--- config.mk ---
export PLATFORM = asap7
export DESIGN_NAME = mem_arbiter_flat
export DESIGN_NICKNAME = d
export VERILOG_FILES = /design/src/rtl/mem_arbiter_pkg.sv /design/src/rtl/mem_arbiter_if.sv /design/src/rtl/arb_starve_cnt.sv /design/src/rtl/mem_arbiter.sv /design/src/flat_wrapper.sv
export SDC_FILE = /design/constraint.sdc
export NUM_CORES = 1
export LEC_CHECK = 0
export ABC_AREA = 1
export BUFFER_PORTS_ARGS = -buffer_cell BUFx2_ASAP7_75t_R
export CORE_MARGIN = 1.5
export CORE_UTILIZATION = 23
export CORNER = WC
export CTS_CLUSTER_DIAMETER = 20
export DETAILED_ROUTE_END_ITERATION = 10
export GPL_TIMING_DRIVEN = 0
export PLACE_DENSITY_LB_ADDON = 0.25
export SKIP_LAST_GASP = 1
export SLEW_MARGIN = 10
export SYNTH_ARGS = -nofsm -noshare
export SYNTH_HDL_FRONTEND = slang
export SYNTH_HIERARCHICAL = 1
export SYNTH_MINIMUM_KEEP_SIZE = 0
export SYNTH_SLANG_ARGS = --single-unit
--- constraint.sdc ---
# times in ps, capacitances in fF
create_clock -name clk -period 570 [get_ports clk]
set_input_delay 57 -clock clk [delete_from_list [all_inputs] [get_ports clk]]
set_output_delay 57 -clock clk [all_outputs]
set_load 10 [all_outputs]
--- src/rtl/mem_arbiter_pkg.sv ---
// Shared types, state encoding and default limits for the fetch/data memory arbiter.
package mem_arbiter_pkg;

  localparam int ADDR_W           = 16;
  localparam int DATA_W           = 16;
  localparam int WAIT_W           = 5;
  localparam int STARVE_LIMIT_DEF = 4;
  localparam int TIMEOUT_DEF      = 16;

  typedef enum logic [1:0] {
    ST_IDLE   = 2'd0,
    ST_IF_ACC = 2'd1,
    ST_DM_ACC = 2'd2
  } arb_state_e;

  typedef struct packed {
    logic              wr;
    logic [ADDR_W-1:0] addr;
    logic [DATA_W-1:0] wdata;
  } mem_cmd_t;

  // Data normally wins; fetch wins when alone or once data has starved it long enough.
  function automatic logic fetch_wins(input logic if_req, input logic dm_req, input logic starved);
    return if_req && (!dm_req || starved);
  endfunction

endpackage

--- src/rtl/mem_arbiter_if.sv ---
// Requester and memory-side signal bundle of the arbiter.
interface mem_arbiter_if;
  import mem_arbiter_pkg::*;

  logic              if_req;
  logic [ADDR_W-1:0] if_addr;
  logic              dm_req;
  logic              dm_wr;
  logic [ADDR_W-1:0] dm_addr;
  logic [DATA_W-1:0] dm_wdata;
  logic              mem_done;
  logic [DATA_W-1:0] mem_rdata;

  logic              mem_en;
  logic              mem_wr;
  logic [ADDR_W-1:0] mem_addr;
  logic [DATA_W-1:0] mem_wdata;
  logic              if_done;
  logic              dm_done;
  logic [DATA_W-1:0] if_rdata;
  logic [DATA_W-1:0] dm_rdata;
  logic              if_stall;
  logic              dm_stall;
  logic              err;

  modport slave (
    input  if_req, if_addr, dm_req, dm_wr, dm_addr, dm_wdata, mem_done, mem_rdata,
    output mem_en, mem_wr, mem_addr, mem_wdata, if_done, dm_done, if_rdata, dm_rdata,
           if_stall, dm_stall, err
  );

  modport master (
    output if_req, if_addr, dm_req, dm_wr, dm_addr, dm_wdata, mem_done, mem_rdata,
    input  mem_en, mem_wr, mem_addr, mem_wdata, if_done, dm_done, if_rdata, dm_rdata,
           if_stall, dm_stall, err
  );

endinterface

--- src/rtl/arb_starve_cnt.sv ---
// Saturating count of data grants made while a fetch request was waiting.
module arb_starve_cnt #(
  parameter int  LIMIT = 4,
  localparam int W     = $clog2(LIMIT + 1)
) (
  input  logic         clk,
  input  logic         rst,
  input  logic         clr_i,
  input  logic         inc_i,
  output logic [W-1:0] cnt_o
);

  localparam logic [W-1:0] MAX = W'(LIMIT);

  logic [W-1:0] cnt_q, cnt_d;

  always_comb begin
    cnt_d = cnt_q;
    if (clr_i) begin
      cnt_d = '0;
    end else if (inc_i && (cnt_q != MAX)) begin
      cnt_d = cnt_q + W'(1);
    end
  end

  always_ff @(posedge clk or posedge rst) begin
    if (rst) begin
      cnt_q <= '0;
    end else begin
      cnt_q <= cnt_d;
    end
  end

  assign cnt_o = cnt_q;

endmodule

--- src/rtl/mem_arbiter.sv ---
// Two-requester (fetch/data) single-port memory arbiter with starvation guard and access timeout.
// state     | meaning
// ST_IDLE   | no access in flight; arbitrate unless a done pulse is being issued
// ST_IF_ACC | fetch access in flight, waiting for mem_done
// ST_DM_ACC | data access in flight, waiting for mem_done
module mem_arbiter
  import mem_arbiter_pkg::*;
#(
  parameter int STARVE_LIMIT = STARVE_LIMIT_DEF,
  parameter int TIMEOUT      = TIMEOUT_DEF
) (
  input logic          clk,
  input logic          rst,
  mem_arbiter_if.slave bus
);

  localparam int                SW         = $clog2(STARVE_LIMIT + 1);
  localparam logic [WAIT_W-1:0] WAIT_LAST  = WAIT_W'(TIMEOUT - 1);
  localparam logic [SW-1:0]     STARVE_MAX = SW'(STARVE_LIMIT);

  arb_state_e        state_q, state_d;
  logic [WAIT_W-1:0] wait_q, wait_d;
  mem_cmd_t          cmd_q, cmd_d;
  logic              mem_en_q, mem_en_d;
  logic              if_done_q, if_done_d;
  logic              dm_done_q, dm_done_d;
  logic [DATA_W-1:0] if_rdata_q, if_rdata_d;
  logic [DATA_W-1:0] dm_rdata_q, dm_rdata_d;
  logic              err_q, err_d;

  logic              grant_if;
  logic              grant_dm;
  logic [SW-1:0]     starve_cnt;
  logic              starved;

  assign starved = (starve_cnt == STARVE_MAX);

  arb_starve_cnt #(
    .LIMIT (STARVE_LIMIT)
  ) u_starve (
    .clk   (clk),
    .rst   (rst),
    .clr_i (grant_if),
    .inc_i (grant_dm && bus.if_req),
    .cnt_o (starve_cnt)
  );

  always_comb begin
    state_d    = state_q;
    wait_d     = wait_q;
    cmd_d      = cmd_q;
    mem_en_d   = 1'b0;
    if_done_d  = 1'b0;
    dm_done_d  = 1'b0;
    if_rdata_d = if_rdata_q;
    dm_rdata_d = dm_rdata_q;
    err_d      = err_q;
    grant_if   = 1'b0;
    grant_dm   = 1'b0;

    unique case (state_q)
      ST_IDLE: begin
        if (bus.mem_done) begin
          err_d = 1'b1;
        end
        // Hold off one cycle after a done so the finished requester can drop its request.
        if (!(if_done_q || dm_done_q) && (bus.if_req || bus.dm_req)) begin
          if (fetch_wins(bus.if_req, bus.dm_req, starved)) begin
            grant_if = 1'b1;
            state_d  = ST_IF_ACC;
            cmd_d    = '{wr: 1'b0, addr: bus.if_addr, wdata: '0};
          end else begin
            grant_dm = 1'b1;
            state_d  = ST_DM_ACC;
            cmd_d    = '{wr: bus.dm_wr, addr: bus.dm_addr, wdata: bus.dm_wdata};
          end
          mem_en_d = 1'b1;
          wait_d   = '0;
        end
      end

      ST_IF_ACC, ST_DM_ACC: begin
        if (bus.mem_done) begin
          state_d = ST_IDLE;
          if (state_q == ST_IF_ACC) begin
            if_done_d  = 1'b1;
            if_rdata_d = bus.mem_rdata;
          end else begin
            dm_done_d  = 1'b1;
            dm_rdata_d = bus.mem_rdata;
          end
        end else if (wait_q == WAIT_LAST) begin
          state_d = ST_IDLE;
          err_d   = 1'b1;
        end else begin
          wait_d = wait_q + WAIT_W'(1);
        end
      end

      default: begin
        state_d = ST_IDLE;
      end
    endcase
  end

  always_ff @(posedge clk or posedge rst) begin
    if (rst) begin
      state_q    <= ST_IDLE;
      wait_q     <= '0;
      cmd_q      <= '0;
      mem_en_q   <= 1'b0;
      if_done_q  <= 1'b0;
      dm_done_q  <= 1'b0;
      if_rdata_q <= '0;
      dm_rdata_q <= '0;
      err_q      <= 1'b0;
    end else begin
      state_q    <= state_d;
      wait_q     <= wait_d;
      cmd_q      <= cmd_d;
      mem_en_q   <= mem_en_d;
      if_done_q  <= if_done_d;
      dm_done_q  <= dm_done_d;
      if_rdata_q <= if_rdata_d;
      dm_rdata_q <= dm_rdata_d;
      err_q      <= err_d;
    end
  end

  assign bus.mem_en    = mem_en_q;
  assign bus.mem_wr    = cmd_q.wr;
  assign bus.mem_addr  = cmd_q.addr;
  assign bus.mem_wdata = cmd_q.wdata;
  assign bus.if_done   = if_done_q;
  assign bus.dm_done   = dm_done_q;
  assign bus.if_rdata  = if_rdata_q;
  assign bus.dm_rdata  = dm_rdata_q;
  assign bus.err       = err_q;

  // Stalls are forced low while in reset so every output reads zero.
  assign bus.if_stall  = !rst && bus.if_req && !if_done_q;
  assign bus.dm_stall  = !rst && bus.dm_req && !dm_done_q;

endmodule
--- src/flat_wrapper.sv ---
// flat-port wrapper written by rule: the top's interface ports become plain ports
module mem_arbiter_flat import mem_arbiter_pkg::*;
#(
  parameter int STARVE_LIMIT = STARVE_LIMIT_DEF,
  parameter int TIMEOUT      = TIMEOUT_DEF
)
  (clk, rst, bus_if_req, bus_if_addr, bus_dm_req, bus_dm_wr, bus_dm_addr, bus_dm_wdata, bus_mem_done, bus_mem_rdata, bus_mem_en, bus_mem_wr, bus_mem_addr, bus_mem_wdata, bus_if_done, bus_dm_done, bus_if_rdata, bus_dm_rdata, bus_if_stall, bus_dm_stall, bus_err);
  mem_arbiter_if bus_i ();
  input logic clk;
  input logic rst;
  input wire logic [$bits(bus_i.if_req)-1:0] bus_if_req;
  input wire logic [$bits(bus_i.if_addr)-1:0] bus_if_addr;
  input wire logic [$bits(bus_i.dm_req)-1:0] bus_dm_req;
  input wire logic [$bits(bus_i.dm_wr)-1:0] bus_dm_wr;
  input wire logic [$bits(bus_i.dm_addr)-1:0] bus_dm_addr;
  input wire logic [$bits(bus_i.dm_wdata)-1:0] bus_dm_wdata;
  input wire logic [$bits(bus_i.mem_done)-1:0] bus_mem_done;
  input wire logic [$bits(bus_i.mem_rdata)-1:0] bus_mem_rdata;
  output wire logic [$bits(bus_i.mem_en)-1:0] bus_mem_en;
  output wire logic [$bits(bus_i.mem_wr)-1:0] bus_mem_wr;
  output wire logic [$bits(bus_i.mem_addr)-1:0] bus_mem_addr;
  output wire logic [$bits(bus_i.mem_wdata)-1:0] bus_mem_wdata;
  output wire logic [$bits(bus_i.if_done)-1:0] bus_if_done;
  output wire logic [$bits(bus_i.dm_done)-1:0] bus_dm_done;
  output wire logic [$bits(bus_i.if_rdata)-1:0] bus_if_rdata;
  output wire logic [$bits(bus_i.dm_rdata)-1:0] bus_dm_rdata;
  output wire logic [$bits(bus_i.if_stall)-1:0] bus_if_stall;
  output wire logic [$bits(bus_i.dm_stall)-1:0] bus_dm_stall;
  output wire logic [$bits(bus_i.err)-1:0] bus_err;
  assign bus_i.if_req = bus_if_req;
  assign bus_i.if_addr = bus_if_addr;
  assign bus_i.dm_req = bus_dm_req;
  assign bus_i.dm_wr = bus_dm_wr;
  assign bus_i.dm_addr = bus_dm_addr;
  assign bus_i.dm_wdata = bus_dm_wdata;
  assign bus_i.mem_done = bus_mem_done;
  assign bus_i.mem_rdata = bus_mem_rdata;
  assign bus_mem_en = bus_i.mem_en;
  assign bus_mem_wr = bus_i.mem_wr;
  assign bus_mem_addr = bus_i.mem_addr;
  assign bus_mem_wdata = bus_i.mem_wdata;
  assign bus_if_done = bus_i.if_done;
  assign bus_dm_done = bus_i.dm_done;
  assign bus_if_rdata = bus_i.if_rdata;
  assign bus_dm_rdata = bus_i.dm_rdata;
  assign bus_if_stall = bus_i.if_stall;
  assign bus_dm_stall = bus_i.dm_stall;
  assign bus_err = bus_i.err;
  mem_arbiter #(.STARVE_LIMIT(STARVE_LIMIT), .TIMEOUT(TIMEOUT)) u_core (.clk(clk), .rst(rst), .bus(bus_i));
endmodule
==> results.py, run 1 <==
metrics = {
    "critical_path": {
        "critPathLaunchType": "flip-flop",
        "reg2reg_from": "u_core/u_starve/cnt_o[1]$_DFFE_PP0P_",
        "cp.arrival_ps": 549,
        "cp-endpoint": "u_core/bus.mem_addr[8]$_DFFE_PP0P_",
        "r2r-end": "u_core/bus.mem_addr[8]$_DFFE_PP0P_",
        "crit_type": "reg -> reg",
        "end_kind": "flip-flop",
        "crit_fanout": 10,
        "cp.required_ps": 632,
        "startpoint": "u_core/u_starve/cnt_o[1]$_DFFE_PP0P_",
        "rrSetupSlack_ps": 83,
        "rr_worst_depth": 10,
    },
    "clock_tree": {
        "hold_buffers": 50,
        "cts_buffer_depth": 2,
        "root_buffer": "BUFx4",
        "clk_latency_ps": 91,
        "cts_setup_buffers": 0,
        "cts_made_buffers": 9,
        "cts-resized-gates": 0,
        "clkTransAtPathRegs_ps": 36,
        "cts_tree": "built",
        "htree_levels": 3,
        "clock-sinks": 79,
    },
    "pwr": {
        "pwr-share-clk": 0.087,
        "ir_drop_uv": 3550,
        "pwr-share-comb": 0.634,
        "pwr-share-seq": 0.279,
        "sw_frac_of_total": 0.519,
        "powerDensity_mw_per_mm2": 11000,
        "p_switching_w": 0.000467,
        "total_power_w": 0.000899,
        "leakage_nw": 728,
        "p_int_w": 0.000432,
    },
    "global_route": {
        "grt_pass1_wl_um": 2400,
        "m3_usage": 0.0872,
        "use_m2": 0.129,
        "grt_max_degree": 35,
        "grt-busiest-layer": "M2",
        "grtUsagem4": 0.0258,
        "grt-ovfl-total": 0,
        "grt_pass1_vias": 4312,
        "grtUsageTotal": 0.0519,
    },
    "timing": {
        "setup_viol": 0,
        "rsz0062_at_grt": "no",
        "drv_slew": 0,
        "worst_slack_ps": 82.8,
        "setup_tns_ps": 0,
        "tightest_slew_ps": 115,
        "hold_viol_final": 0,
        "finClkSkew_ps": 5.68,
        "fin_crit_ps": 487,
        "fin_crit_sh": 0.855,
        "max_freq_mhz": 2050,
        "timing.hold.ws_ps": 11.8,
        "relSlewSlack": 0.640,
    },
    "placement": {
        "dp_hpwl_um": 1200,
        "place_ws_ps": 112,
        "gp_congestion": 0.518,
        "io_buffers": 140,
        "dpl.cell_count": 756,
    },
    "finish": {
        "fin_cells": 821,
        "syn2layout_area_growth_pct": 38.9,
        "n_fill_cell": 1284,
        "diodes": 0,
        "drive_above_1_share": 0.346,
        "nets": 771,
    },
    "floorplan": {
        "num_rows": 58,
        "core_area_sq_um": 249,
        "ios": 141,
        "die_area_sq_um": 360,
        "chipHeight_um": 19.0,
        "die_w_um": 19.0,
        "start_util": 0.235,
    },
    "synth": {
        "synth_seq_cells": 79,
        "synth_cell_types": 23,
        "syn_area_per_cell_sq_um": 0.139,
        "synth_cells": 421,
        "yosys_warnings": 34,
        "ys_seq_area_frac": 0.510,
        "synth_async_sr_flop_share": 1.00,
        "synth_top_area_cell": "DFFASRHQNx1",
        "yosysMostFrequentCell": "INVx1",
        "synth_ff_type": "DFFASRHQNx1",
        "synth_common_cells": "INVx1, DFFASRHQNx1, NOR2x1, AO21x1, OAI21x1",
        "yosys-top-cells-area": "DFFASRHQNx1, OAI21x1, NOR2x1",
        "synthesis.area_sq_um": 58.7,
        "synth_top_cell_area_share": 0.510,
    },
    "min_path": {
        "hp-class": "in -> async",
    },
    "route": {
        "first_pass_iters": 4,
        "drtIter0Drc": 42,
        "drt-vias-per-instance": 5.67,
        "vias": 4653,
        "wirelength_um": 1560,
        "wire_per_inst_um": 1.90,
        "drc": 0,
        "ant_nets": 0,
    },
    "run_status": {
        "status": "finished clean",
    },
    "flow_run": {
        "maxCapViolations": 0,
    },
}
-- cell type report --
cell class | count | area, sq um | area share
Buffer | 22 | 1.78 | 0.0218
Inverter | 91 | 4.17 | 0.0511
Tap cell | 116 | 3.38 | 0.0415
Multi-Input combinational cell | 227 | 22.8 | 0.279
Tie cell | 79 | 3.46 | 0.0424
Sequential cell | 79 | 29.9 | 0.367
Timing Repair Buffer | 192 | 14.4 | 0.177
Clock buffer | 15 | 1.59 | 0.0195
-- how the worst min path moves through the flow --
| stage | start | end | cells after the start |
|---|---|---|---|
| floorplan | rst | u_core/u_starve/cnt_o[0]$_DFFE_PP0P_ | 1 |
| global placement | rst | u_core/u_starve/cnt_o[2]$_DFFE_PP0P_ | 2 |
| detailed placement | rst | u_core/u_starve/cnt_o[2]$_DFFE_PP0P_ | 2 |
| CTS | bus_dm_wdata[1] | u_core/bus.mem_wdata[1]$_DFFE_PP0P_ | 3 |
| global route | bus_dm_wdata[1] | u_core/bus.mem_wdata[1]$_DFFE_PP0P_ | 3 |
| finish | rst | u_core/bus.if_done$_DFF_PP0_ | 3 |
-- cell usage in the layout (no fill, tap or decap), types with 6 or more instances in the layout --
| master | netlist | final |
|---|---|---|
| AND3x1 | 22 | 22 |
| AO21x1 | 54 | 54 |
| AO22x1 | 17 | 17 |
| AOI21x1 | 6 | 6 |
| BUFx2 | 18 | 212 |
| BUFx4 | 0 | 9 |
| DFFASRHQNx1 | 79 | 79 |
| INVx1 | 85 | 84 |
| NAND2x1 | 9 | 9 |
| NOR2x1 | 56 | 56 |
| OAI21x1 | 50 | 50 |
| TIEHIx1 | 2 | 79 |
-- power by group through the flow --
stage	sequential, W	combinational [W]	clock (W)
2_1_floorplan	0.000248	0.000448	0
3_3_place_gp	0.000254	0.000552	0
3_5_place_dp	0.000253	0.000554	0
4_1_cts	0.000251	0.000576	0.0000813
5_1_grt	0.000254	0.000598	0.0000846
6_report	0.000250	0.000570	0.0000784
-- critical path: stages (launching register included) --
cell	delay (ps)
DFFASRHQNx1	129
INVx1	31
NOR2x1	22
NAND2x1	24
AOI21x1	18
BUFx3	48
INVx2	39
BUFx3	59
NOR2x1	31
OAI21x1	22
BUFx2	29
-- flip-flops by register name, indices dropped and copies added, names as in the netlist --
| register | flops |
|---|---|
| u_core/u_starve/cnt_o | 3 |
| u_core/bus.dm_rdata | 16 |
| u_core/state_q | 2 |
| u_core/bus.dm_done | 1 |
| u_core/bus.mem_wdata | 16 |
| u_core/bus.mem_en | 1 |
| u_core/bus.mem_addr | 16 |
| u_core/wait_q | 5 |
| u_core/bus.if_done | 1 |
| u_core/bus.mem_wr | 1 |
| u_core/bus.if_rdata | 16 |
| u_core/bus.err | 1 |
-- per-stage QoR --
stage,util,area (sq um)
3_3_place_gp,0.303,75.7
3_5_place_dp,0.306,76.3
5_1_grt,0.327,81.5
2_1_floorplan,-,62.1
4_1_cts,0.327,81.5
6_report,0.327,81.5
-- cells by family after synthesis --
logic type / Yosys count / share of synthesized area
AND/OR/NAND/NOR: 98 / 0.153
flip-flops: 79 / 0.510
buffers and inverters: 113 / 0.101
XOR/XNOR: 2 / 0.00546
other: 2 / 0.00149
AO/OA/AOI/OAI: 127 / 0.230
-- routing by layer --
metal	wire, um	vias up
M2	694	2540
M4	166	47
M7	0	-
M6	0	0
M1	-	1803
M3	646	263
M5	51	0
Power figures use the tool's default switching activity.
==> inputs of run 2 (changes only) <==
--- a/config.mk
+++ b/config.mk
@@ -7,6 +7,8 @@
 export LEC_CHECK = 0
 export ABC_AREA = 1
 export BUFFER_PORTS_ARGS = -buffer_cell BUFx2_ASAP7_75t_R
+export CELL_PAD_IN_SITES_DETAIL_PLACEMENT = 1
+export CELL_PAD_IN_SITES_GLOBAL_PLACEMENT = 1
 export CORE_MARGIN = 1.5
 export CORE_UTILIZATION = 23
 export CORNER = WC
@@ -14,6 +16,7 @@
 export DETAILED_ROUTE_END_ITERATION = 10
 export GPL_TIMING_DRIVEN = 0
 export PLACE_DENSITY_LB_ADDON = 0.25
+export RECOVER_POWER = 100
 export SKIP_LAST_GASP = 1
 export SLEW_MARGIN = 10
 export SYNTH_ARGS = -nofsm -noshare
==> constraint.sdc (replaced) <==
# times in ps, capacitances in fF
create_clock -name clk -period 530 [get_ports clk]
set_input_delay 53 -clock clk [delete_from_list [all_inputs] [get_ports clk]]
set_output_delay 53 -clock clk [all_outputs]
set_load 10 [all_outputs]
==> run 2 against run 1 <==
Against the previous run:
- worst setup slack got worse by 40 ps
- final area increased by 2.5%
- clock skew increased by 1.1 ps
- register-to-register slack got worse by 40 ps
- routed wire length increased by 7.9%
- via count increased by 2.4%
- sequential power increased by 8%
- non-clock buffer count increased by 28
- largest cell class unchanged
- cell count increased by 3.5%
- flip-flop and latch count unchanged
==> results.py, run 2 (synthesized netlist as in run 1, its figures left out) <==
metrics = {
    "finish": {
        "nets": 799,
        "multi_input_area_sq_um": 22.7,
        "layout_commonest_cell": "BUFx2",
        "syn2layout_area_growth_pct": 42.4,
        "diodes": 0,
        "ff_latch_area_sq_um": 29.9,
        "final_cell_mix": "BUFx2, INVx1, DFFASRHQNx1, TIEHIx1, NOR2x1",
        "drive_above_1_share": 0.368,
        "n_fill_cell": 1558,
        "fin_area_sq_um": 83.6,
    },
    "timing": {
        "finClkSkew_ps": 6.82,
        "fin_crit_sh": 0.920,
        "relSlewSlack": 0.343,
        "max_freq_mhz": 2050,
        "fin_crit_ps": 488,
        "setup_tns_ps": 0,
        "tightest_slew_ps": 210,
        "setup_viol": 0,
        "worst_slack_ps": 42.5,
        "hold_viol_final": 0,
        "rsz0062_at_grt": "no",
        "drv_slew": 0,
    },
    "flow_run": {
        "maxCapViolations": 0,
    },
    "pwr": {
        "ir_drop_uv": 3050,
        "powerDensity_mw_per_mm2": 11700,
        "leakage_nw": 740,
    },
    "clock_tree": {
        "clock-sinks": 79,
        "cts-resized-gates": 0,
        "cts_made_buffers": 9,
        "cts_buffer_depth": 2,
        "cts_tree": "built",
        "htree_levels": 3,
        "clkTransAtPathRegs_ps": 46,
        "root_buffer": "BUFx4",
        "cts_setup_buffers": 0,
        "clk_latency_ps": 97,
    },
    "placement": {
        "place_ws_ps": 69.1,
        "placed_area_sq_um": 76.6,
        "gp_congestion": 0.523,
        "dp_hpwl_um": 1290,
        "io_buffers": 140,
    },
    "global_route": {
        "grt_max_degree": 28,
        "grt-ovfl-total": 0,
        "grt_pass1_vias": 4864,
        "grt_pass1_wl_um": 2620,
        "grtUsageTotal": 0.0563,
    },
    "critical_path": {
        "max_stage_delay_ps": 132,
        "crit_fanout": 10,
        "cp.required_ps": 601,
        "slowest_stage": "DFFASRHQNx1",
        "critPathLaunchType": "flip-flop",
        "end_kind": "flip-flop",
        "path_buf_inv": 5,
        "crit_chain": "INVx1, NOR2x1, NAND2x1, AOI21x1, BUFx3, INVx2, BUFx3, NOR2x1, OAI21x1, BUFx2",
        "crit_type": "reg -> reg",
        "cp.arrival_ps": 558,
        "cpLargestDelayFamily": "buffers and inverters",
    },
    "route": {
        "vias": 4763,
        "first_pass_iters": 4,
        "drtIter0Drc": 65,
        "ant_nets": 0,
        "drc": 0,
        "drt-vias-per-instance": 5.60,
        "wire_per_inst_um": 1.98,
        "wirelength_um": 1680,
    },
    "floorplan": {
        "start_util": 0.235,
        "ios": 141,
        "num_rows": 58,
        "core_area_sq_um": 249,
        "die_w_um": 19.0,
        "chipHeight_um": 19.0,
        "die_area_sq_um": 360,
    },
    "min_path": {
        "hp-class": "in -> reg",
    },
    "run_status": {
        "status": "finished clean",
    },
}
## run 2: through the flow
stage	std cells	power, W	util	hold WS [ps]
2_1_floorplan	498	0.000749	-	35.7
3_3_place_gp	754	0.000865	0.303	68.0
3_5_place_dp	757	0.000870	0.307	72.6
4_1_cts	837	0.000987	0.335	0.458
5_1_grt	850	0.00102	0.335	0.0822
6_report	850	0.000975	0.335	6.49
## run 2: layout make-up
| class | count | area share |
|---|---|---|
| buffer | 22 | 0.0204 |
| clock buffer | 9 | 0.0110 |
| clock inverter | 7 | 0.0164 |
| inverter | 91 | 0.0493 |
| multi-input combinational | 227 | 0.271 |
| sequential | 79 | 0.358 |
| tap | 116 | 0.0405 |
| tie | 79 | 0.0413 |
| timing repair buffer | 220 | 0.192 |
## run 2: path summary, 6_finish.rpt
kind | cells after the start | slack, ps | end | startpoint
max | 10 | 42 | u_core/bus.mem_addr[6]$_DFFE_PP0P_ | u_core/u_starve/cnt_o[1]$_DFFE_PP0P_
min | 4 | 6 | u_core/bus.mem_addr[13]$_DFFE_PP0P_ | bus_dm_addr[13]
max reg2reg | 10 | 42 | u_core/bus.mem_addr[6]$_DFFE_PP0P_ | u_core/u_starve/cnt_o[1]$_DFFE_PP0P_
min reg2reg | 2 | 100 | u_core/bus.err$_DFFE_PP0P_ | u_core/bus.err$_DFFE_PP0P_
max in group asynchronous | 6 | 185 | u_core/bus.dm_rdata[1]$_DFFE_PP0P_ | rst
min in group asynchronous | 4 | 8 | u_core/u_starve/cnt_o[2]$_DFFE_PP0P_ | rst
## run 2: timing repair
action | CTS | global route
hold endpoints to repair | 77 | 19
endpoints found under the setup margin | 0 | 0
hold buffers | 64 | 13
## run 2: metal layers
metal | vias to the layer above | GRT usage | wire [um]
M1 | 1860 | - | -
M2 | 2589 | 0.126 | 699
M3 | 248 | 0.106 | 755
M4 | 66 | 0.0238 | 147
M5 | 0 | 0.0212 | 79
M6 | 0 | 0 | 0
M7 | - | 0 | 0
## run 2: worst min-delay path, cell delays in order
cell and delay, ps:
BUFx2 24, OAI21x1 18, OAI21x1 12, BUFx2 27
## run 2: where the power goes
| group | switching [W] | leakage, nW | internal, W |
|---|---|---|---|
| logic | 0.000417 | 531 | 0.000196 |
| registers | 0.0000423 | 182 | 0.000226 |
| clock network | 0.0000604 | 27.6 | 0.0000315 |
==> inputs of run 3 (changes only) <==
--- a/config.mk
+++ b/config.mk
@@ -9,7 +9,7 @@
 export BUFFER_PORTS_ARGS = -buffer_cell BUFx2_ASAP7_75t_R
 export CELL_PAD_IN_SITES_DETAIL_PLACEMENT = 1
 export CELL_PAD_IN_SITES_GLOBAL_PLACEMENT = 1
-export CORE_MARGIN = 1.5
+export CORE_MARGIN = 2
 export CORE_UTILIZATION = 23
 export CORNER = WC
 export CTS_CLUSTER_DIAMETER = 20
==> run 3 against run 2 <==
Against the previous run:
- critical path depth unchanged
- critical endpoint is now u_core/bus.mem_addr[4]$_DFFE_PP0P_
- final area about the same
- register-to-register slack got worse by 9 ps
==> results.py, run 3 (synthesized netlist as in run 1, its figures left out) <==
metrics = {
    "finish": {
        "fin_cells": 847,
        "layout_commonest_cell": "BUFx2",
        "nets": 796,
        "diodes": 0,
        "syn2layout_area_growth_pct": 42.4,
        "drive_above_1_share": 0.364,
        "final_cell_mix": "BUFx2, INVx1, DFFASRHQNx1, TIEHIx1, NOR2x1",
        "n_fill_cell": 1522,
    },
    "critical_path": {
        "path_buf_inv": 5,
        "rrSetupSlack_ps": 34,
        "cp.required_ps": 599,
        "max_stage_delay_ps": 132,
        "cp-endpoint": "u_core/bus.mem_addr[4]$_DFFE_PP0P_",
        "rr_worst_depth": 10,
        "reg2reg_from": "u_core/u_starve/cnt_o[1]$_DFFE_PP0P_",
        "crit_chain": "INVx1, NOR2x1, NAND2x1, AOI21x1, BUFx3, INVx2, BUFx3, NOR2x1, OAI21x1, BUFx2",
        "startpoint": "u_core/u_starve/cnt_o[1]$_DFFE_PP0P_",
        "critPathLaunchType": "flip-flop",
        "slowest_stage": "DFFASRHQNx1",
        "crit_type": "reg -> reg",
        "crit_fanout": 10,
        "cp.arrival_ps": 565,
        "end_kind": "flip-flop",
        "r2r-end": "u_core/bus.mem_addr[4]$_DFFE_PP0P_",
        "cp.depth": 10,
        "cpLargestDelayFamily": "buffers and inverters",
    },
    "timing": {
        "finClkSkew_ps": 6.98,
        "relSlewSlack": 0.265,
        "drv_slew": 0,
        "tightest_slew_ps": 235,
        "setup_tns_ps": 0,
        "timing.hold.ws_ps": 8.85,
        "rsz0062_at_grt": "no",
        "max_freq_mhz": 2010,
        "worst_slack_ps": 33.7,
        "fin_crit_sh": 0.936,
        "setup_viol": 0,
        "fin_crit_ps": 496,
        "hold_viol_final": 0,
    },
    "placement": {
        "dpl.cell_count": 756,
        "io_buffers": 140,
        "gp_congestion": 0.515,
        "dp_hpwl_um": 1360,
        "place_ws_ps": 66.4,
    },
    "run_status": {
        "status": "finished clean",
    },
    "route": {
        "wire_per_inst_um": 2.10,
        "wirelength_um": 1780,
        "ant_nets": 0,
        "drc": 0,
        "vias": 4832,
        "drt-vias-per-instance": 5.70,
        "drtIter0Drc": 72,
        "first_pass_iters": 3,
    },
    "pwr": {
        "ir_drop_uv": 2990,
        "total_power_w": 0.000975,
        "powerDensity_mw_per_mm2": 11700,
        "leakage_nw": 736,
    },
    "global_route": {
        "grt_pass1_vias": 4822,
        "grt_pass1_wl_um": 2720,
        "grt-ovfl-total": 0,
        "grtUsageTotal": 0.0531,
        "grt_max_degree": 33,
    },
    "floorplan": {
        "chipHeight_um": 20.0,
        "core_area_sq_um": 249,
        "start_util": 0.236,
        "ios": 141,
        "num_rows": 58,
        "die_w_um": 20.0,
        "die_area_sq_um": 399,
    },
    "clock_tree": {
        "clock-sinks": 79,
        "clkTransAtPathRegs_ps": 44,
        "root_buffer": "BUFx4",
        "clk_latency_ps": 96,
        "cts-resized-gates": 0,
        "cts_tree": "built",
        "cts_buffer_depth": 2,
        "cts_made_buffers": 9,
        "htree_levels": 3,
    },
    "min_path": {
        "holdCritStartpoint": "bus_dm_addr[12]",
        "hp-class": "in -> reg",
    },
    "flow_run": {
        "maxCapViolations": 0,
    },
}
[run 3: what timing repair did]
item / 4_1_cts / 5_1_grt
hold endpoints to repair: 77 / 18
setup buffers: 0 / 0
hold buffers: 63 / 12
[run 3: power by group]
group	total, W	switching, W	internal [W]	leakage [nW]
clock network	0.0000899	0.0000581	0.0000318	27.6
logic	0.000617	0.000421	0.000195	527
registers	0.000269	0.0000421	0.000227	182
[run 3: worst min-delay path: cells and delay by family]
| family | cells | cell delay, ps |
|---|---|---|
| buffers and inverters | 2 | 50 |
| AOI/OAI and AO/OA | 2 | 31 |
[run 3: metal layers]
metal | vias up | GRT usage | wire length, um
M1 | 1854 | - | -
M5 | 2 | 0.0201 | 90
M4 | 71 | 0.0309 | 197
M2 | 2654 | 0.120 | 738
M7 | - | 0 | 0
M3 | 251 | 0.0922 | 750
M6 | 0 | 0 | 0
[run 3: worst min-delay path by stage]
stage,end,slack (ps),cells past startpoint
2_1_floorplan,u_core/u_starve/cnt_o[0]$_DFFE_PP0P_,36,1
3_3_place_gp,u_core/u_starve/cnt_o[0]$_DFFE_PP0P_,67,2
3_5_place_dp,u_core/u_starve/cnt_o[0]$_DFFE_PP0P_,71,2
4_1_cts,u_core/bus.mem_wdata[11]$_DFFE_PP0P_,0.4,3
5_1_grt,u_core/bus.dm_rdata[12]$_DFFE_PP0P_,0.4,3
6_report,u_core/bus.mem_addr[12]$_DFFE_PP0P_,9,4
[run 3: per-stage QoR]
step                      utilization  cell area [sq um]
after floorplan                     -               62.1
after global placement          0.304               75.7
after detailed placement        0.307               76.4
after CTS                       0.336               83.5
after global routing            0.336               83.6
final                           0.336               83.6
[run 3: area by class of cell]
type	count	area [sq um]	area share
sequential	79	29.9	0.358
multi-input combinational	227	22.7	0.271
timing repair buffer	217	15.8	0.189
inverter	91	4.10	0.0490
tie	79	3.46	0.0413
tap	116	3.38	0.0405
buffer	22	1.71	0.0204
clock inverter	7	1.60	0.0192
clock buffer	9	0.919	0.0110
